[config.mk]
export PLATFORM = ihp-sg13g2
export DESIGN_NAME = exmem_stage_reg
export DESIGN_NICKNAME = d
export VERILOG_FILES = /design/src/rtl/exmem_stage_reg.sv
export SDC_FILE = /design/constraint.sdc
export NUM_CORES = 1
export LEC_CHECK = 0
export BUFFER_PORTS_ARGS = -buffer_cell sg13g2_buf_2
export CAP_MARGIN = 40
export CORE_MARGIN = 24
export CORE_UTILIZATION = 47
export CTS_CLUSTER_SIZE = 7
export DETAILED_ROUTE_END_ITERATION = 10
export MAX_ROUTING_LAYER = Metal4
export PLACE_DENSITY = 0.82
export SETUP_SLACK_MARGIN = 0.2
export SKIP_LAST_GASP = 1
export SLEW_MARGIN = 20
export SYNTH_ARGS = -nofsm -noshare
export SYNTH_HDL_FRONTEND = slang
export SYNTH_SLANG_ARGS = --single-unit
[constraint.sdc]
create_clock -name clk -period 1.1 [get_ports clk]
set_input_delay 0.22 -clock clk [delete_from_list [all_inputs] [get_ports clk]]
set_output_delay 0.22 -clock clk [all_outputs]
set_load 0.03 [all_outputs]
[src/rtl/exmem_stage_reg.sv]
// EX->MEM pipeline register with stall/flush priority, bubble insertion and x0 write squash.
// Define EXMEM_PERF_CNT_EN to add perf_clr and saturating stall/flush/bubble counters.
module exmem_stage_reg #(
  parameter int XLEN = 32,
  parameter int REGW = 5,
  parameter int RSW  = 2,
  parameter int CNTW = 16
) (
  input  logic            clk,
  input  logic            reset,
`ifdef EXMEM_PERF_CNT_EN
  input  logic            perf_clr,
  output logic [CNTW-1:0] stall_cnt,
  output logic [CNTW-1:0] flush_cnt,
  output logic [CNTW-1:0] bubble_cnt,
`endif
  input  logic            stall,
  input  logic            flush,
  input  logic            ValidE,
  input  logic            RegWriteE,
  input  logic            MemWriteE,
  input  logic [RSW-1:0]  ResultSrcE,
  input  logic [REGW-1:0] rdE,
  input  logic [XLEN-1:0] PCplus4E,
  input  logic [XLEN-1:0] ALUResultE,
  input  logic [XLEN-1:0] WriteDataE,
  output logic            ValidM,
  output logic            RegWriteM,
  output logic            MemWriteM,
  output logic [RSW-1:0]  ResultSrcM,
  output logic [REGW-1:0] rdM,
  output logic [XLEN-1:0] PCplus4M,
  output logic [XLEN-1:0] ALUResultM,
  output logic [XLEN-1:0] WriteDataM
);

  logic            bubble_s;
  logic            load_s;
  logic            regwrite_s;
  logic            memwrite_s;

  logic            valid_r;
  logic            regwrite_r;
  logic            memwrite_r;
  logic [RSW-1:0]  resultsrc_r;
  logic [REGW-1:0] rd_r;
  logic [XLEN-1:0] pcplus4_r;
  logic [XLEN-1:0] aluresult_r;
  logic [XLEN-1:0] writedata_r;

  // Edge decode: flush beats stall; an invalid EX slot on a load is a bubble too.
  always_comb begin
    bubble_s   = flush | (~stall & ~ValidE);
    load_s     = ~flush & ~stall & ValidE;
    regwrite_s = RegWriteE & ValidE & (rdE != {REGW{1'b0}});
    memwrite_s = MemWriteE & ValidE;
  end

  // Pipeline state: bubble clears control fields but leaves the datapath untouched.
  always_ff @(posedge clk or negedge reset) begin
    if (!reset) begin
      valid_r     <= 1'b0;
      regwrite_r  <= 1'b0;
      memwrite_r  <= 1'b0;
      resultsrc_r <= {RSW{1'b0}};
      rd_r        <= {REGW{1'b0}};
      pcplus4_r   <= {XLEN{1'b0}};
      aluresult_r <= {XLEN{1'b0}};
      writedata_r <= {XLEN{1'b0}};
    end else if (bubble_s) begin
      valid_r     <= 1'b0;
      regwrite_r  <= 1'b0;
      memwrite_r  <= 1'b0;
      resultsrc_r <= {RSW{1'b0}};
      rd_r        <= {REGW{1'b0}};
    end else if (load_s) begin
      valid_r     <= 1'b1;
      regwrite_r  <= regwrite_s;
      memwrite_r  <= memwrite_s;
      resultsrc_r <= ResultSrcE;
      rd_r        <= rdE;
      pcplus4_r   <= PCplus4E;
      aluresult_r <= ALUResultE;
      writedata_r <= WriteDataE;
    end else begin
      valid_r     <= valid_r;
    end
  end

  assign ValidM     = valid_r;
  assign RegWriteM  = regwrite_r;
  assign MemWriteM  = memwrite_r;
  assign ResultSrcM = resultsrc_r;
  assign rdM        = rd_r;
  assign PCplus4M   = pcplus4_r;
  assign ALUResultM = aluresult_r;
  assign WriteDataM = writedata_r;

`ifdef EXMEM_PERF_CNT_EN
  logic [CNTW-1:0] stall_cnt_r;
  logic [CNTW-1:0] flush_cnt_r;
  logic [CNTW-1:0] bubble_cnt_r;

  function automatic logic [CNTW-1:0] sat_inc(input logic [CNTW-1:0] v);
    if (v == {CNTW{1'b1}}) begin
      return v;
    end else begin
      return v + {{(CNTW-1){1'b0}}, 1'b1};
    end
  endfunction

  // Event counters saturate rather than wrap; clear wins over any increment.
  always_ff @(posedge clk or negedge reset) begin
    if (!reset) begin
      stall_cnt_r  <= {CNTW{1'b0}};
      flush_cnt_r  <= {CNTW{1'b0}};
      bubble_cnt_r <= {CNTW{1'b0}};
    end else if (perf_clr) begin
      stall_cnt_r  <= {CNTW{1'b0}};
      flush_cnt_r  <= {CNTW{1'b0}};
      bubble_cnt_r <= {CNTW{1'b0}};
    end else begin
      if (stall && !flush) begin
        stall_cnt_r <= sat_inc(stall_cnt_r);
      end else begin
        stall_cnt_r <= stall_cnt_r;
      end
      if (flush) begin
        flush_cnt_r <= sat_inc(flush_cnt_r);
      end else begin
        flush_cnt_r <= flush_cnt_r;
      end
      if (bubble_s) begin
        bubble_cnt_r <= sat_inc(bubble_cnt_r);
      end else begin
        bubble_cnt_r <= bubble_cnt_r;
      end
    end
  end

  assign stall_cnt  = stall_cnt_r;
  assign flush_cnt  = flush_cnt_r;
  assign bubble_cnt = bubble_cnt_r;
`endif

endmodule

==> results of run 1 <==
-- synth_stat cells (all sizes together) --
master | number | share of area
buf | 12 | 0.054
nand2 | 1 | 0.00095
dfrbpq | 106 | 0.68
o21ai | 1 | 0.0012
nor4 | 1 | 0.0014
a21o | 9 | 0.015
nand3 | 1 | 0.0012
mux2 | 96 | 0.23
nor2b | 2 | 0.0024
nor2 | 1 | 0.0014
and2 | 9 | 0.011
-- power by group through the flow --
stage | clock network [W] | logic, W | registers [W]
2_1_floorplan | 0 | 0.000446 | 0.00684
3_3_place_gp | 0 | 0.00186 | 0.00625
3_5_place_dp | 0 | 0.00189 | 0.00626
4_1_cts | 0.00206 | 0.00190 | 0.00622
5_1_grt | 0.00223 | 0.00281 | 0.00649
6_report | 0.00203 | 0.00270 | 0.00644
-- worst register-to-register path, delay by kind of cell, from the launching register on --
| family | cells | stage delay (ns) |
|---|---|---|
| compound gates | 1 | 0.11 |
| flops | 1 | 0.20 |
| simple gates | 1 | 0.08 |
-- cell type report --
cell class	count	area share
Clock inverter	6	0.00282
Sequential cell	106	0.456
Multi-Input combinational cell	121	0.173
Timing Repair Buffer	260	0.335
Clock buffer	17	0.0338
-- flip-flops by register name (all words and copies together) (netlist names) --
| name | cells |
|---|---|
| ALUResultM | 32 |
| MemWriteM | 1 |
| rdM | 5 |
| ResultSrcM | 2 |
| PCplus4M | 32 |
| WriteDataM | 32 |
| ValidM | 1 |
| RegWriteM | 1 |
-- layout by cell type (no fill, tap or decap), types with 2 or more instances in the layout --
| cell type | netlist | routed |
|---|---|---|
| buf_4 | 0 | 10 |
| buf_1 | 0 | 24 |
| a21o_1 | 9 | 9 |
| dfrbpq_1 | 106 | 55 |
| mux2_1 | 96 | 96 |
| buf_2 | 0 | 124 |
| buf_8 | 6 | 118 |
| and2_1 | 8 | 8 |
| inv_1 | 0 | 6 |
| nor2b_1 | 2 | 2 |
| dfrbpq_2 | 0 | 51 |
-- through the flow --
stage	std cells	util	instance area (µm²)
after floorplan	239	-	7610
after global placement	484	0.608	9650
after detailed placement	487	0.609	9670
after CTS	510	0.637	10100
after global routing	510	0.731	11600
final	510	0.731	11600
-- cell families (layout without fill, tap and decap cells) --
group | Yosys count | in the layout
AO/OA/AOI/OAI | 10 | 10
buffers and inverters | 12 | 283
multiplexers | 96 | 96
flip-flops | 106 | 106
AND/OR/NAND/NOR | 15 | 15
-- metal layers --
layer / up-vias / GRT usage
Metal1: 1472 / -
Metal2: 1350 / 0.184
Metal3: 23 / 0.126
Metal4: 0 / 0
Metal5: - / -
-- worst max path at each step --
stage | startpoint | end | slack, ns | cells after the start
after global routing | ALUResultM[3]$_DFFE_PN0P_ | ALUResultM[3] | 0.17 | 1
after global placement | flush | ALUResultM[31]$_DFFE_PN0P_ | 0.07 | 6
after CTS | WriteDataM[31]$_DFFE_PN0P_ | WriteDataM[31] | 0.20 | 1
after floorplan | flush | ALUResultM[10]$_DFFE_PN0P_ | 0.20 | 6
after detailed placement | flush | PCplus4M[1]$_DFFE_PN0P_ | -0.18 | 8
final | ALUResultM[3]$_DFFE_PN0P_ | ALUResultM[3] | 0.22 | 1
==> run metrics, run 1 <==
crit end category=output port; worst-skew pair later-pin latency=~0.33 ns; Leakage=between 400 and 500 nW; Starting Density=0.480; Clock power frac=0.182; CP arrival=0.66 ns; slowest CP cell=dfrbpq_1; total chip power=0.0112 W; Hold Path End=RegWriteM$_DFFE_PN0P_; highest routed metal layer=Metal4; max-fanout violation count=1; RD Place Congestion=roughly 0.76; crit-path max cell delay=between 0.2 and 0.25 ns; footprint of the multi-input gates=0.00200 mm²; H-Tree Depth=4; register area=about 0.0053 mm²; antenna cells=0; wire length on Metal3=approximately 8.3 mm; CP cell instances=buf_8; R2R Setup Slk=around 0.60 ns; Seq pwr share=0.577; syn avg cell area=roughly 32 µm²; Reg clk slew, reported paths=0.04 ns; Worst R2R Path Depth=2; # Taps=0; FMAX=1130 MHz; post-synth cell types=13; Max Transition Viols Final=0; FP Rows=33; die height=roughly 180 µm; Comb power frac=0.242; Final min period=just under 0.9 ns; antenna violations before repair=0; grt total ovfl=0; post-synthesis compound-gate area fraction=0.0162; Worst Hold Path Cells=3; clk sinks=106; Slew HR=0.907; Mapped Nets=about 350; Core Area=between 0.015 and 0.02 mm²; Num CTS Buffers=17; Initial DRT Pass Iterations=4; Die Span X=175 µm; hold wc startpoint=RegWriteE; critical register-to-register path startpoint=MemWriteM$_DFFE_PN0P_; CP Data Required Time=a little under 0.9 ns; Final HPWL DP=around 15 mm; RSZ-0062 raised after global routing=true; failing checks=fanout limit; area grow syn2layout=52.3%; Port Buffers=215; largest net degree at the start of global routing=17; post-synthesis sequential area ratio=0.682; # fillers=583; initial drt markers=110; type of origin of the critical path=flip-flop; via/cell ratio=5.58; Hold Slack=between 0.07 and 0.08 ns; DRT Metal2 WL=11.3 mm; post-CTS sizing=3; Hold-fix buffers, CTS=0; Post-DRT Antenna Nets=0; Place WS=-0.176 ns; fraction of layout cells with a size suffix above 1=0.600; largest family of logic cells by synthesized area=multiplexers; Final period util=0.801; Ys Warns=1; Post-Route WL=a little under 20 mm; final layout net count=~620; type of the worst setup path=flip-flop to output port; CTS tree=done; Sum Neg Setup Slack=0 ns; Cell Int Power=just under 0.009 W; xor and xnor area share after synthesis=0; Die Area=~0.031 mm²; post-synthesis cell area=0.00761 mm²; Metal4 wire len=68 µm; Sw Share=0.212; Max Cap Viol=0; Vias=around 2800; global-route wire length before repair=around 25 mm; Total GRT Usage=0.105; pwr dens=962 mW/mm²; worst-path fanout max=2; # IOs=approximately 220; number of global-route vias before repair=approximately 3200; Top delay family on crit path=flip-flops; fin worst setup slack=roughly 0.22 ns; # Post-CTS Setup Buffers=0; min-delay worst type=input port to flip-flop; VDD IR max=0.00770 V; Hold Fails Final Rpt=0; Switch Pwr=roughly 0.0024 W; # setup viols final=0; r2r endpoint=MemWriteM$_DFFE_PN0P_; Cells after Synth=239; simple logic cell fraction of the synthesized area=0.0184; Clock Tree Root=buf_4; WL/cell=38.5 µm; worst slew pin tran=approximately 0.23 ns; CP Buf/Inv Count=1; DRC=0; clk_skew=0 ns; status=finished with violations; Yosys reg bits=~110; Clock Path Buffers=2; mux share of post-synthesis cell area=0.229
No activity file was read; power rests on OpenSTA's default activity.
==> run 2, diff against run 1 <==
clock period = 0.9 ns   (was 1.1 ns; I/O delays follow)
==> run metrics, run 2 (synthesized netlist as in run 1, its figures left out) <==
R2R Setup Slk=0.31 ns (-0.29 ns); RD Place Congestion=0.768 (+1.1%); # IOs=216 (unchanged); Final HPWL DP=15.4 mm (+3.6%); Worst Hold Path Cells=2 (-1); # Taps=0 (unchanged); commonest non-fill, non-tap cell in the layout=buf_8; number of global-route vias before repair=3537 (+10%); CP Buf/Inv Count=1 (unchanged); CP arrival=0.63 ns (-0.03 ns); worst slew pin tran=0.221 ns (-0.0119 ns); clk_skew=0 ns (unchanged); Cell Int Power=0.0112 W (+27%); failing checks=fanout limit; die height=175 µm (unchanged); via/cell ratio=5.43 (-2.7%); status=finished with violations; area grow syn2layout=66.0%; r2r endpoint=WriteDataM[10]$_DFFE_PN0P_; Die Area=0.0307 mm² (unchanged); Clock Tree Root=buf_4; Post-Route WL=21.8 mm (+11%); Final period util=0.900; Seq pwr share=0.560 (-0.017); type of the worst setup path=flip-flop to output port; VDD IR max=0.00892 V (+16%); fraction of layout cells with a size suffix above 1=0.616 (+0.0160); Total GRT Usage=0.129 (+0.0237); worst-skew pair later-pin latency=0.33 ns (about the same); Hold Fails Final Rpt=0 (unchanged); Hold-fix buffers, CTS=0 (unchanged); initial drt markers=129 (+17%); Starting Density=0.480 (unchanged); # setup viols final=0 (unchanged); final layout net count=705 (+14%); Slew HR=0.912 (+0.00473); Die Span X=175 µm (unchanged); Clock power frac=0.174 (-0.008); Leakage=377 nW (-8.8%); Clock Path Buffers=2 (unchanged); Reg clk slew, reported paths=0.04 ns (about the same); Top delay family on crit path=flip-flops; crit end category=output port; DRC=0 (unchanged); crit-path max cell delay=0.21 ns (about the same); Port Buffers=215 (unchanged); Hold Path End=PCplus4M[3]$_DFFE_PN0P_; CP cell instances=buf_8; Initial DRT Pass Iterations=4 (unchanged); worst-path fanout max=2 (unchanged); Hold Slack=0.0364 ns (-0.0390 ns); Max Transition Viols Final=0 (unchanged); antenna cells=0 (unchanged); CTS tree=done; Final min period=0.810 ns; Num CTS Buffers=17 (unchanged); Worst R2R Path Depth=3 (+1); Switch Pwr=0.00307 W (+29%); Core Area=0.0159 mm² (unchanged); WL/cell=36.5 µm (-5.4%); grt total ovfl=0 (unchanged); Crit path depth=1 (unchanged); max-fanout violation count=1 (unchanged); Comb power frac=0.266 (+0.024); CP Data Required Time=0.72 ns (-0.16 ns); total chip power=0.0143 W (+28%); slowest CP cell=dfrbpq_2; global-route wire length before repair=30.7 mm (+22%); min-delay worst type=input port to flip-flop; antenna violations before repair=0 (unchanged); H-Tree Depth=4 (unchanged); FMAX=1230 MHz; Sw Share=0.215 (+0.00290); clk sinks=106 (unchanged); largest net degree at the start of global routing=17 (unchanged); RSZ-0062 raised after global routing=true; Max Cap Viol=0 (unchanged); pwr dens=1130 mW/mm² (+17%); leading cell types in the layout, fill and taps excluded=buf_8, buf_2, dfrbpq_2; critical register-to-register path startpoint=WriteDataM[10]$_DFFE_PN0P_; type of origin of the critical path=flip-flop; hold wc startpoint=PCplus4E[3]; Vias=3252 (+14%); Post-DRT Antenna Nets=0 (unchanged); FP Rows=33 (unchanged)
[run 2: final cells by class]
| cell class | instances | area [µm²] |
|---|---|---|
| fillers | 495 | 3230 |
| clock inverters | 6 | 32.7 |
| flip-flops and latches | 106 | 5390 |
| repair buffers | 349 | 4820 |
| multi-input cells | 121 | 2000 |
| clock buffers | 17 | 392 |
[run 2: metrics by stage]
step | instance area (µm²) | setup WS (ns) | utilization | std cells | TNS (ns)
after floorplan | 7610 | 0.0456 | - | 239 | 0
after global placement | 9770 | -0.127 | 0.616 | 488 | -8.76
after detailed placement | 9770 | -0.150 | 0.616 | 488 | -10.07
after CTS | 12300 | 0.0749 | 0.776 | 564 | 0
after global routing | 12600 | 0.0459 | 0.796 | 599 | 0
final | 12600 | 0.0897 | 0.796 | 599 | 0
[run 2: per-layer routing]
metal	vias up	track usage	routed length (µm)
Metal1	1647	-	-
Metal2	1556	0.241	12200
Metal3	49	0.141	9170
Metal4	0	0.00117	423
Metal5	-	-	0
[run 2: power groups by stage]
stage,clock [W],combinational (W),sequential (W)
final,0.00248,0.00379,0.00798
after global routing,0.00271,0.00396,0.00804
after CTS,0.00252,0.00363,0.00796
after detailed placement,0,0.00235,0.00766
after global placement,0,0.00230,0.00764
after floorplan,0,0.000545,0.00836
[run 2: worst max-delay path by stage]
| stage | startpoint | to |
|---|---|---|
| floorplan | flush | ALUResultM[10]$_DFFE_PN0P_ |
| global placement | flush | WriteDataM[18]$_DFFE_PN0P_ |
| detailed placement | flush | WriteDataM[11]$_DFFE_PN0P_ |
| CTS | PCplus4M[14]$_DFFE_PN0P_ | PCplus4M[14] |
| global route | ALUResultM[28]$_DFFE_PN0P_ | ALUResultM[28] |
| finish | ALUResultM[28]$_DFFE_PN0P_ | ALUResultM[28] |
[run 2: timing repair]
action,CTS,global route
setup buffers,53,35
resized for setup,318,6
setup endpoints to repair,106,134
pin swaps,0,1
cloned,0,0
